===== src/rtl/tdc_pkg.sv =====
// rtl/tdc_pkg.sv - shared types, constants and width helper for the TDC encoder
package tdc_pkg;

  typedef enum logic [1:0] {
    DISARMED,
    WAIT_ZERO,
    ARMED,
    BUSY
  } tdc_state_t;

  localparam int TAPS_PER_CARRY4 = 4;

  // Fine count must represent 0..nt inclusive.
  function automatic int fine_width(input int nt);
    return $clog2(nt + 1);
  endfunction

endpackage


===== src/rtl/tdc_thermo_encoder_if.sv =====
// rtl/tdc_thermo_encoder_if.sv - timestamp output bundle between encoder and readout
interface tdc_thermo_encoder_if #(
  parameter int CW = 16,
  parameter int FW = 6
);

  logic          hit_valid;
  logic [CW-1:0] hit_coarse;
  logic [FW-1:0] hit_fine;
  logic          hit_ovf;

  modport master (output hit_valid, hit_coarse, hit_fine, hit_ovf);
  modport slave  (input  hit_valid, hit_coarse, hit_fine, hit_ovf);

endinterface


===== src/rtl/tdc_group_popcount.sv =====
// rtl/tdc_group_popcount.sv - ones count of the four taps of one CARRY4 cell
module tdc_group_popcount
  import tdc_pkg::*;
(
  input  logic [TAPS_PER_CARRY4-1:0] code,
  output logic [2:0]                 count
);

  always_comb begin
    count = '0;
    for (int i = 0; i < TAPS_PER_CARRY4; i++) begin
      count = count + 3'(code[i]);
    end
  end

endmodule


===== src/rtl/tdc_thermo_encoder.sv =====
// rtl/tdc_thermo_encoder.sv - carry-chain thermometer to timestamp encoder; TDC_BUBBLE_FILTER_EN selects the majority bubble filter
module tdc_thermo_encoder
  import tdc_pkg::*;
#(
  parameter int NCARRY4 = 8,
  parameter int CW      = 16,
  parameter int FW      = fine_width(TAPS_PER_CARRY4 * NCARRY4)
) (
  input  logic                                  clk,
  input  logic                                  reset,
  input  logic                                  enable,
  input  logic [TAPS_PER_CARRY4*NCARRY4-1:0]    taps,
  output logic                                  armed,
  tdc_thermo_encoder_if.master                  hit
);

  localparam int NT = TAPS_PER_CARRY4 * NCARRY4;

  (* ASYNC_REG = "TRUE" *) logic [NT-1:0] q1;
  (* ASYNC_REG = "TRUE" *) logic [NT-1:0] q2;
  logic [CW-1:0] cnt;
  logic [CW-1:0] c1;
  logic [CW-1:0] c2;

  tdc_state_t    state;
  logic          hit_now;

  logic [NT-1:0] corr;
  logic          a_valid;
  logic [NT-1:0] a_code;
  logic [CW-1:0] a_coarse;

  logic [2:0]    grp   [NCARRY4];
  logic [2:0]    b_cnt [NCARRY4];
  logic          b_valid;
  logic [CW-1:0] b_coarse;
  logic [FW-1:0] sum;

  // Coarse value rides alongside the taps so it stays aligned with q2.
  always_ff @(posedge clk) begin
    if (reset) begin
      q1  <= '0;
      q2  <= '0;
      cnt <= '0;
      c1  <= '0;
      c2  <= '0;
    end else begin
      q1  <= taps;
      q2  <= q1;
      cnt <= cnt + CW'(1);
      c1  <= cnt;
      c2  <= c1;
    end
  end

  assign hit_now = (state == ARMED) && q2[0];

  always_ff @(posedge clk) begin
    if (reset) begin
      state <= DISARMED;
      armed <= 1'b0;
    end else if (!enable) begin
      state <= DISARMED;
      armed <= 1'b0;
    end else begin
      case (state)
        DISARMED: begin
          state <= WAIT_ZERO;
          armed <= 1'b0;
        end
        WAIT_ZERO: begin
          if (q2 == '0) begin
            state <= ARMED;
            armed <= 1'b1;
          end else begin
            armed <= 1'b0;
          end
        end
        ARMED: begin
          if (q2[0]) begin
            state <= BUSY;
            armed <= 1'b0;
          end else begin
            armed <= 1'b1;
          end
        end
        default: begin
          state <= WAIT_ZERO;
          armed <= 1'b0;
        end
      endcase
    end
  end

`ifdef TDC_BUBBLE_FILTER_EN
  logic [NT+1:0] ext;

  // Padding: below tap 0 reads as 1, above the last tap reads as 0.
  always_comb begin
    ext  = {1'b0, q2, 1'b1};
    corr = '0;
    for (int i = 0; i < NT; i++) begin
      corr[i] = (ext[i] & ext[i+1]) | (ext[i] & ext[i+2]) | (ext[i+1] & ext[i+2]);
    end
  end
`else
  always_comb begin
    corr = q2;
  end
`endif

  always_ff @(posedge clk) begin
    if (reset) begin
      a_valid  <= 1'b0;
      a_code   <= '0;
      a_coarse <= '0;
    end else begin
      a_valid <= hit_now;
      if (hit_now) begin
        a_code   <= corr;
        a_coarse <= c2;
      end
    end
  end

  for (genvar g = 0; g < NCARRY4; g++) begin : g_pop
    tdc_group_popcount u_pop (
      .code  (a_code[g*TAPS_PER_CARRY4 +: TAPS_PER_CARRY4]),
      .count (grp[g])
    );
  end

  always_ff @(posedge clk) begin
    if (reset) begin
      b_valid  <= 1'b0;
      b_coarse <= '0;
      for (int g = 0; g < NCARRY4; g++) begin
        b_cnt[g] <= '0;
      end
    end else begin
      b_valid  <= a_valid;
      b_coarse <= a_coarse;
      for (int g = 0; g < NCARRY4; g++) begin
        b_cnt[g] <= grp[g];
      end
    end
  end

  always_comb begin
    sum = '0;
    for (int g = 0; g < NCARRY4; g++) begin
      sum = sum + FW'(b_cnt[g]);
    end
  end

  always_ff @(posedge clk) begin
    if (reset) begin
      hit.hit_valid  <= 1'b0;
      hit.hit_coarse <= '0;
      hit.hit_fine   <= '0;
      hit.hit_ovf    <= 1'b0;
    end else begin
      hit.hit_valid <= b_valid;
      if (b_valid) begin
        hit.hit_coarse <= b_coarse;
        hit.hit_fine   <= sum;
        hit.hit_ovf    <= (sum == FW'(NT));
      end
    end
  end

endmodule


===== src/flat_wrapper.sv =====
// flat-port wrapper written by rule: the top's interface ports become plain ports
module tdc_thermo_encoder_flat import tdc_pkg::*;
#(
  parameter int NCARRY4 = 8,
  parameter int CW      = 16,
  parameter int FW      = fine_width(TAPS_PER_CARRY4 * NCARRY4)
)
  (clk, reset, enable, taps, armed, hit_hit_valid, hit_hit_coarse, hit_hit_fine, hit_hit_ovf);
  tdc_thermo_encoder_if #(.CW(CW), .FW(FW)) hit_i ();
  input  logic clk;
  input  logic reset;
  input  logic enable;
  input  logic [TAPS_PER_CARRY4*NCARRY4-1:0] taps;
  output logic armed;
  output wire logic [$bits(hit_i.hit_valid)-1:0] hit_hit_valid;
  output wire logic [$bits(hit_i.hit_coarse)-1:0] hit_hit_coarse;
  output wire logic [$bits(hit_i.hit_fine)-1:0] hit_hit_fine;
  output wire logic [$bits(hit_i.hit_ovf)-1:0] hit_hit_ovf;
  assign hit_hit_valid = hit_i.hit_valid;
  assign hit_hit_coarse = hit_i.hit_coarse;
  assign hit_hit_fine = hit_i.hit_fine;
  assign hit_hit_ovf = hit_i.hit_ovf;
  tdc_thermo_encoder #(.NCARRY4(NCARRY4), .CW(CW), .FW(FW)) u_core (.clk(clk), .reset(reset), .enable(enable), .taps(taps), .armed(armed), .hit(hit_i));
endmodule

===== config.mk =====
export PLATFORM = asap7
export DESIGN_NAME = tdc_thermo_encoder_flat
export DESIGN_NICKNAME = d
export VERILOG_FILES = /design/src/rtl/tdc_pkg.sv /design/src/rtl/tdc_thermo_encoder_if.sv /design/src/rtl/tdc_group_popcount.sv /design/src/rtl/tdc_thermo_encoder.sv /design/src/flat_wrapper.sv
export SDC_FILE = /design/constraint.sdc
export NUM_CORES = 1
export LEC_CHECK = 0
export ABC_AREA = 1
export BUFFER_PORTS_ARGS = -buffer_cell BUFx4_ASAP7_75t_R
export CORE_ASPECT_RATIO = 0.75
export CORE_MARGIN = 0.5
export CORE_UTILIZATION = 55
export CORNER = BC
export DETAILED_ROUTE_END_ITERATION = 8
export PLACE_DENSITY = 0.75
export SLEW_MARGIN = 5
export SYNTH_ARGS = -nofsm -noshare
export SYNTH_HDL_FRONTEND = slang
export SYNTH_SLANG_ARGS = --single-unit

===== constraint.sdc =====
# times in ps, capacitances in fF
create_clock -name clk -period 720 [get_ports clk]
set_input_delay 144 -clock clk [delete_from_list [all_inputs] [get_ports clk]]
set_output_delay 144 -clock clk [all_outputs]
set_load 1 [all_outputs]

After elaboration in Yosys (flattened, before gate mapping). Memories as Yosys holds them, arrays and structs flattened. Cells that the tools add are included.

Add/sub/neg operators: 32. Eq/ne operators: 5. Muxes and demuxes: 17. Bitwise operators: 9. Reduce and logical (&&, ||, !) cells: 4.

Operators with widths (count): adder 6 x 3 -> 6 bit (6); logical NOT 32 bit (1); adder 2 x 1 -> 3 bit (8); adder 3 x 1 -> 3 bit (8); 2-to-1 mux 3 bit (8); adder 1 x 1 -> 2 bit (8); adder 16 x 1 -> 16 bit, second input constant (1); bitwise OR 1 bit (8); == test 6 bit, second input constant (1); 2-to-1 mux 1 bit (5); adder 3 x 3 -> 4 bit (1); 2-to-1 mux 2 bit (2); != test 2 x 1 -> 1 bit, second input constant (2); one-hot mux 2 bit (2 select lines) (1); == test 2 x 1 -> 1 bit, second input constant (1); == test 2 bit, second input constant (1); one-hot mux 1 bit (2 select lines) (1); AND reduction 2 bit (1); OR reduction 2 bit (1); logical AND 1 bit (1); inverter 1 bit (1).

Flip-flop bits (word level): 205. RAM bits: 24. Input bits: 35. Output and inout port bits: 25. Logic and storage cells: 84. Memories kept: 1.

Memories: u_core.b_cnt (words 8, width 3, rd ports 8, clocked after memory_dff 0, wr ports 8, line tdc_thermo_encoder.sv:34) `logic [2:0] b_cnt [NCARRY4];`.

Logic depth before layout (Yosys ltp). Gate-level depths: netlist of run 1. An unclocked memory read counts as a cell.

Depth in word-level cells: 9. Mapped depth: 19. Mapped depth without buffers: 19.

Modules after synthesis. From an unflattened synthesis of run 1, not the netlist that was laid out.

Cell total of the unflattened synthesis: 842. Area total of the unflattened synthesis: 122.632 um^2.

By module, submodules not included: tdc_thermo_encoder (times used 1, cells each 770, area an instance 114.234 um^2, sequential area each 66.776 um^2); tdc_group_popcount (times used 8, cells each 9, area an instance 1.050 um^2, sequential area each 0.000 um^2).

Least setup slack after synthesis of run 1. OpenSTA, ideal clock, no wires.

Path kind: reg-to-reg. Start point: mem u_core.b_cnt[1][0] (netlist: u_core.b_cnt[0][3]). End point: reg, netlist name u_core.hit.hit_ovf. Setup time: 14.0 ps. Arrival: 482.2 ps. Data required time: 706.0 ps. Slack: 223.9 ps. Stages on the path, launching flop included: 19. Path buffers: 0. Period minus slack after synthesis: 496.1 ps. Path through: DFFHQNx1 > OR2x2 > FAx1 > INVx1 > FAx1 > INVx1 > FAx1 > INVx1 > FAx1 > FAx1 > FAx1 > FAx1 > FAx1 > INVx1 > AND3x1 > NAND3x1 > NOR2x1 > NAND2x1 > AOI21x1.

RTL lines (line): start, declared (tdc_thermo_encoder.sv:34).

==> results of run 1 <==
-- flip-flops by register name, indices dropped and copies added, names as in the netlist, 2 cells and up --
register               flops
u_core.a_code             32
u_core.q1                 32
u_core.q2                 32
u_core.b_cnt              24
u_core.a_coarse           16
u_core.b_coarse           16
u_core.c1                 16
u_core.c2                 16
u_core.cnt                16
u_core.hit.hit_coarse     16
u_core.hit.hit_fine        6
u_core.state               2
-- layer usage --
| layer | vias up | GRT usage | wire [µm] | share of wire |
|---|---|---|---|---|
| M7 | - | 0 | 0 | 0 |
| M6 | 0 | 0 | 0 | 0 |
| M5 | 0 | 0.0144 | 34 | 0.024 |
| M4 | 49 | 0.0219 | 104 | 0.073 |
| M3 | 191 | 0.125 | 600 | 0.42 |
| M2 | 3171 | 0.198 | 688 | 0.48 |
| M1 | 2631 | - | - | - |
-- cell type report --
type	instances	share of cell area
Clock inverter	1	0.000543
Timing Repair Buffer	62	0.0468
Clock buffer	42	0.0428
Tap cell	94	0.0204
Multi-Input combinational cell	429	0.346
Inverter	137	0.0459
Sequential cell	229	0.498
-- worst max-delay path, stage by stage, from the launching register on --
cell and delay, ps:
DFFHQNx1 40, OR2x2 22, FAx1 15, INVx1 13
FAx1 44, INVx1 14, FAx1 40, INVx1 14
FAx1 44, FAx1 53, FAx1 57, FAx1 40
FAx1 46, INVx1 11, AND3x1 21, NAND3x1 9
NOR2x1 9, NAND2x1 8, AOI21x1 8
-- per-stage QoR --
step	setup slack (ps)	cell area, µm²	hold slack (ps)
CTS	195	134	30.5
global route	173	134	31.6
floorplan	224	122	32.8
detailed placement	199	128	33.0
global placement	212	128	32.9
finish	197	134	30.8
-- cell usage after synthesis (5+ instances only) --
library cell	instances	area share
BUFx2	31	0.018
XNOR2x2	6	0.0079
OA22x2	16	0.019
AND2x2	44	0.031
AND4x1	19	0.016
INVx1	133	0.048
AOI21x1	30	0.029
NAND3x1	5	0.0066
NOR2x1	102	0.073
OA21x2	15	0.013
OA211x2	33	0.031
AND3x1	22	0.016
NAND2x1	61	0.044
AO21x1	22	0.016
DFFHQNx1	229	0.55
NOR2x2	9	0.011
FAx1	24	0.040
-- logic make-up (layout without fill, tap and decap cells) --
kind of cell               count (synthesis)  count (layout)
buffers and inverters                    174             242
xor gates and xnor gates                  11              11
and+or+nand+nor                          273             273
adders and majority gates                 25              25
AOI/OAI and AO/OA                        120             120
DFF                                      229             229
-- where the power goes --
| part | total, mW | internal (mW) | switching, mW |
|---|---|---|---|
| registers | 0.492 | 0.486 | 0.00526 |
| clock network | 0.349 | 0.191 | 0.158 |
| logic | 0.0341 | 0.0179 | 0.0162 |
-- worst paths after layout --
kind,from,endpoint
setup / recovery,u_core.b_cnt[0][3]$_SDFF_PP0_,u_core.hit.hit_ovf$_SDFFE_PP0P_
hold / removal,u_core.q1[9]$_SDFF_PP0_,u_core.q2[9]$_SDFF_PP0_
setup reg to reg,u_core.b_cnt[0][3]$_SDFF_PP0_,u_core.hit.hit_ovf$_SDFFE_PP0P_
hold reg to reg,u_core.q1[9]$_SDFF_PP0_,u_core.q2[9]$_SDFF_PP0_
==> qor.yml, run 1 <==
synthesis:
  yosys_warnings: 1
  synthDistinctLibCells: 33
  synth_comb_area_leader: "simple AND/OR/NAND/NOR gates"
  synth_simple_gate_area_frac: 0.212
  yosysSeqAreaShare: 0.546
  synth-xor-area-share: 0.0146
  synth_nets: 891
  synth_ff_type: "DFFHQNx1"
  synthAdderAreaFrac: 0.0412
  ys_ff_latch: 229
  syn_avg_cell_area_um2: 0.147
  ys_async_sr_fraction: 0
  syn_inst: 832
  netlist_area_um2: 122
  synth-compound-area-share: 0.112
clock_tree:
  ctsHoldBuffers: 0
  postCtsResizedCells: 0
  cts_max_level: 1
  cts_buffer_depth: 3
  cts_setup_buffers: 0
  cts.clk_slew.worst_paths_ps: 12
  clk_latency_ps: 72
  cts_tree: "built"
  cts_root_buf: "BUFx4"
  clock-sinks: 229
  cts_made_buffers: 25
timing:
  finClkSkew_ps: 6.31
  fin_crit_sh: 0.726
  max_slew_margin: 0.207
  max_freq_mhz: 1910
  hold_violations: 0
  setup_viol: 0
  rsz0062_at_grt: "false"
  slew_violations: 0
  min_period_ps: 523
  fin_tns_setup_ps: 0
  tightest_slew_ps: 254
final_layout:
  diodes: 0
  final_common_cell: "DFFHQNx1"
  final_cell_mix: "DFFHQNx1, INVx1, NOR2x1, BUFx4, NAND2x1"
  n_fill_cell: 1093
  stdcell_count: 994
  seq_area_um2: 66.8
  fin_util: 0.618
  fin_nets: 943
  multiInputGateArea_um2: 46.4
  drive_above_1_share: 0.276
  area_growth_syn_to_layout_pct: 9.78
power:
  p_leak_nw: 82.5
  powerDensity_nw_per_um2: 6520
  power_mw: 0.874
  vdd_drop_max_uv: 1630
drt:
  ant_nets: 0
  drt-total-wl_um: 1430
  vias: 6042
  drtIter0Drc: 103
  wl_per_cell_um: 1.44
  route.detailed.drc: 0
  vias_per_cell: 6.08
  firstDrtPassIters: 3
grt:
  grt_max_degree: 78
  grt.overflow.total: 0
  grt_pass1_wl_um: 2510
  grt_pass1_vias: 5785
  track_usage: 0.0726
floorplanning:
  initial_utilization: 0.563
  die_h_um: 13.9
  pin_count: 60
  die_w_um: 18.2
  die_area_um2: 253
  rows: 47
  core_region_area_um2: 217
critical_path:
  path_class: "reg2reg"
  worstPathArrival_ps: 581
  critPathCaptureType: "flop"
  crit_fanout: 3
  crit_path_start_kind: "flop"
  r2r_setup_slack_ps: 197
  critPathRequiredTime_ps: 778
  r2r_cells: 18
worst_hold_path:
  holdPathStages: 1
  hold_class: "reg2reg"
flow_run:
  drv_cap: 0
placement:
  dp.cells: 951
  numPortBuffers: 59
  place_congestion: 0.544
  hpwl_um: 1010
run_status:
  status: "finished, final reports clean"
(Power assumes the default switching activity.)
==> inputs of run 2 (changes only) <==
ABC_AREA = 0   (was 1)
CORE_UTILIZATION = 54   (was 55)
PLACE_DENSITY = 0.77   (was 0.75)
clock period = 440 ps   (was 720 ps; I/O delays follow)
==> run 2 against run 1 <==
Effect of this change:
- the flow now finishes with violations (setup timing)
- flip-flop and latch count stayed put
- utilization is 0.73 points lower
- power is 67% higher
- clock power is 75% higher
- die area is 2.1% lower
- worst setup slack worse by 260 ps
- maximum frequency is 4.3% higher
- critical path type unchanged
- critical endpoint unchanged
- largest cell class unchanged
==> qor.yml, run 2 <==
synthesis:
  ys_ff_latch: 229  # unchanged
  synth_nets: 826  # -7.3%
  yosysSeqAreaShare: 0.569  # +0.0226
  synth_area_leaders: "DFFHQNx1, NOR2x1, NAND2x1"
  yosysTopAreaCell: "DFFHQNx1"
  yosys_warnings: 1  # unchanged
  syn_inst: 767  # -7.8%
  synth_ff_type: "DFFHQNx1"
  synth_top_area_share: 0.569  # +0.0226
  synthDistinctLibCells: 29  # -12%
  netlist_area_um2: 117  # -4.0%
  ys_top_cells_by_count: "DFFHQNx1, NOR2x1, INVx1, NAND2x1, AND2x2"
  ys_async_sr_fraction: 0  # unchanged
  syn_avg_cell_area_um2: 0.153  # +4.2%
  yosysMostFrequentCell: "DFFHQNx1"
critical_path:
  startpoint: "u_core.b_cnt[0][3]$_SDFF_PP0_"
  worstPathArrival_ps: 558  # -23 ps
  rr_startpoint: "u_core.b_cnt[0][3]$_SDFF_PP0_"
  critPathRequiredTime_ps: 496  # -282 ps
  crit_fanout: 2  # -1
  path_class: "reg2reg"
  crit_path_start_kind: "flop"
  critPathCaptureType: "flop"
drt:
  vias: 5758  # -4.7%
  drtIter0Drc: 141  # +37%
  drt-total-wl_um: 1400  # -2.1%
  vias_per_cell: 6.11  # +0.45%
  wl_per_cell_um: 1.48  # +3.2%
  route.detailed.drc: 0  # unchanged
  firstDrtPassIters: 4  # +1
  ant_nets: 0  # unchanged
grt:
  grt_pass1_wl_um: 2390  # -4.8%
  grt.overflow.total: 0  # unchanged
  grt_pass1_vias: 5511  # -4.7%
  track_usage: 0.0701  # -0.00249
  grt_max_degree: 59  # -24%
timing:
  final.setup.worst_slack_ps: -61.6  # -259 ps
  min_period_ps: 502  # -21.4 ps
  rsz0062_at_grt: "true"
  max_slew_margin: 0.236  # +0.0285
  finClkSkew_ps: 4.56  # -1.75 ps
  fin_crit_sh: 1.14  # +0.414
  tightest_slew_ps: 244  # -9.12 ps
  slew_violations: 0  # unchanged
  max_freq_mhz: 1990  # +4.3%
  hold_violations: 0  # unchanged
  holdWs_ps: 30.3  # -0.527 ps
  setup_viol: 4  # +4
clock_tree:
  cts_root_buf: "BUFx4"
  postCtsResizedCells: 0  # unchanged
  cts_tree: "built"
  cts_made_buffers: 25  # unchanged
  ctsHoldBuffers: 0  # unchanged
  cts_max_level: 1  # unchanged
  clock-sinks: 229  # unchanged
  clk_latency_ps: 69  # -2 ps
  cts.clk_slew.worst_paths_ps: 12  # about the same
  cts_buffer_depth: 3  # unchanged
flow_run:
  drv_cap: 0  # unchanged
worst_hold_path:
  hold_start: "u_core.c1[8]$_SDFF_PP0_"
  hold_class: "reg2reg"
floorplanning:
  pin_count: 60  # unchanged
  die_area_um2: 248  # -2.1%
  rows: 47  # unchanged
  initial_utilization: 0.545  # -0.0172
  die_h_um: 13.8  # -1.0%
  die_w_um: 18.0  # -1.0%
  core_region_area_um2: 215  # -0.95%
final_layout:
  diodes: 0  # unchanged
  area_growth_syn_to_layout_pct: 11.9
  n_fill_cell: 968  # -11%
  largestRegisters: "u_core.a_code x32, u_core.q1 x32, u_core.q2 x32"
  fin_nets: 892  # -5.4%
  final_common_cell: "DFFHQNx1"
  final_cell_mix: "DFFHQNx1, NOR2x1, INVx1, NAND2x1, AND2x2"
  multiInputGateArea_um2: 44.3  # -4.5%
  drive_above_1_share: 0.350  # +0.0743
  seq_area_um2: 66.8  # unchanged
placement:
  post-place-ws_ps: -63.5  # -263 ps
  numPortBuffers: 59  # unchanged
  hpwl_um: 1020  # +1.1%
  place_congestion: 0.539  # -0.86%
power:
  vdd_drop_max_uv: 3090  # +89%
  powerDensity_nw_per_um2: 11100  # +70%
  p_leak_nw: 86.7  # +5.1%
run_status:
  violations: "setup timing"
  status: "finished, violations left"
==> run 2: cell types whose count changed in the layout (fill, tap and decap cells not counted), moves of 11 or more <==
cell | before | now
INVx1 | 132 | 80
XOR2x2 | 4 | 18
NAND2x1 | 61 | 72
BUFx3 | 3 | 16
OA211x2 | 33 | 51
AO21x1 | 22 | 2
NOR2x1 | 102 | 87
OA22x2 | 16 | 0
AOI21x1 | 30 | 4
AND2x2 | 44 | 64
==> run 2: cell type report <==
| cell class | count | area share |
|---|---|---|
| clock buffer | 43 | 0.0484 |
| inverter | 81 | 0.0271 |
| multi-input combinational | 420 | 0.337 |
| sequential | 229 | 0.509 |
| tap | 94 | 0.0209 |
| timing repair buffer | 76 | 0.0576 |
==> run 2: worst max-delay path, cell delays in order (launching register included) <==
cell and delay (ps):
DFFHQNx1 38, OR2x2 20, FAx1 15, INVx1 13
FAx1 39, INVx1 13, FAx1 34, INVx1 12
FAx1 49, FAx1 46, BUFx3 19, FAx1 41
FAx1 34, FAx1 38, OR2x2 21, OR3x1 20
OR4x1 24, AOI211x1 10
==> run 2: logic make-up after synthesis <==
logic type | count (synthesis) | share of synthesized area
AOI/OAI and AO/OA | 83 | 0.0808
xor gates and xnor gates | 28 | 0.0383
adders and majority gates | 25 | 0.0429
buffers and inverters | 118 | 0.0533
DFF | 229 | 0.569
and+or+nand+nor | 284 | 0.216
==> run 2: timing repair <==
action / CTS / global route
pin swaps: 0 / 1
endpoints found under the setup margin: 4 / 5
setup buffers: 2 / 3
==> run 2: routing by layer <==
layer / wire, µm / global-route usage
M7: 0 / 0
M6: 0 / 0
M5: 50 / 0.0197
M4: 86 / 0.0192
M3: 632 / 0.128
M2: 628 / 0.179
==> run 2: through the flow <==
| stage | cells | total power [mW] | cell area (µm²) | util | setup TNS [ps] |
|---|---|---|---|---|---|
| after floorplan | 767 | 0.859 | 117 | - | -120 |
| after global placement | 895 | 0.871 | 125 | 0.579 | -119 |
| after detailed placement | 895 | 0.872 | 125 | 0.579 | -194 |
| after CTS | 940 | 1.47 | 131 | 0.609 | -157 |
| after global routing | 943 | 1.49 | 131 | 0.610 | -237 |
| final | 943 | 1.46 | 131 | 0.610 | -157 |
==> run 2: path summary, 6_finish.rpt <==
path | endpoint | slack, ps | cells after the start
min reg2reg | u_core.c2[8]$_SDFF_PP0_ | 30 | 1
max reg2reg | u_core.hit.hit_ovf$_SDFFE_PP0P_ | -62 | 17
max | u_core.hit.hit_ovf$_SDFFE_PP0P_ | -62 | 17
min | u_core.c2[8]$_SDFF_PP0_ | 30 | 1
==> run 2: report_power, final <==
group	total [mW]	internal (mW)	switching (mW)
Clock	0.611	0.351	0.260
Combinational	0.0435	0.0229	0.0206
Sequential	0.804	0.796	0.00771
Total	1.46	1.17	0.289
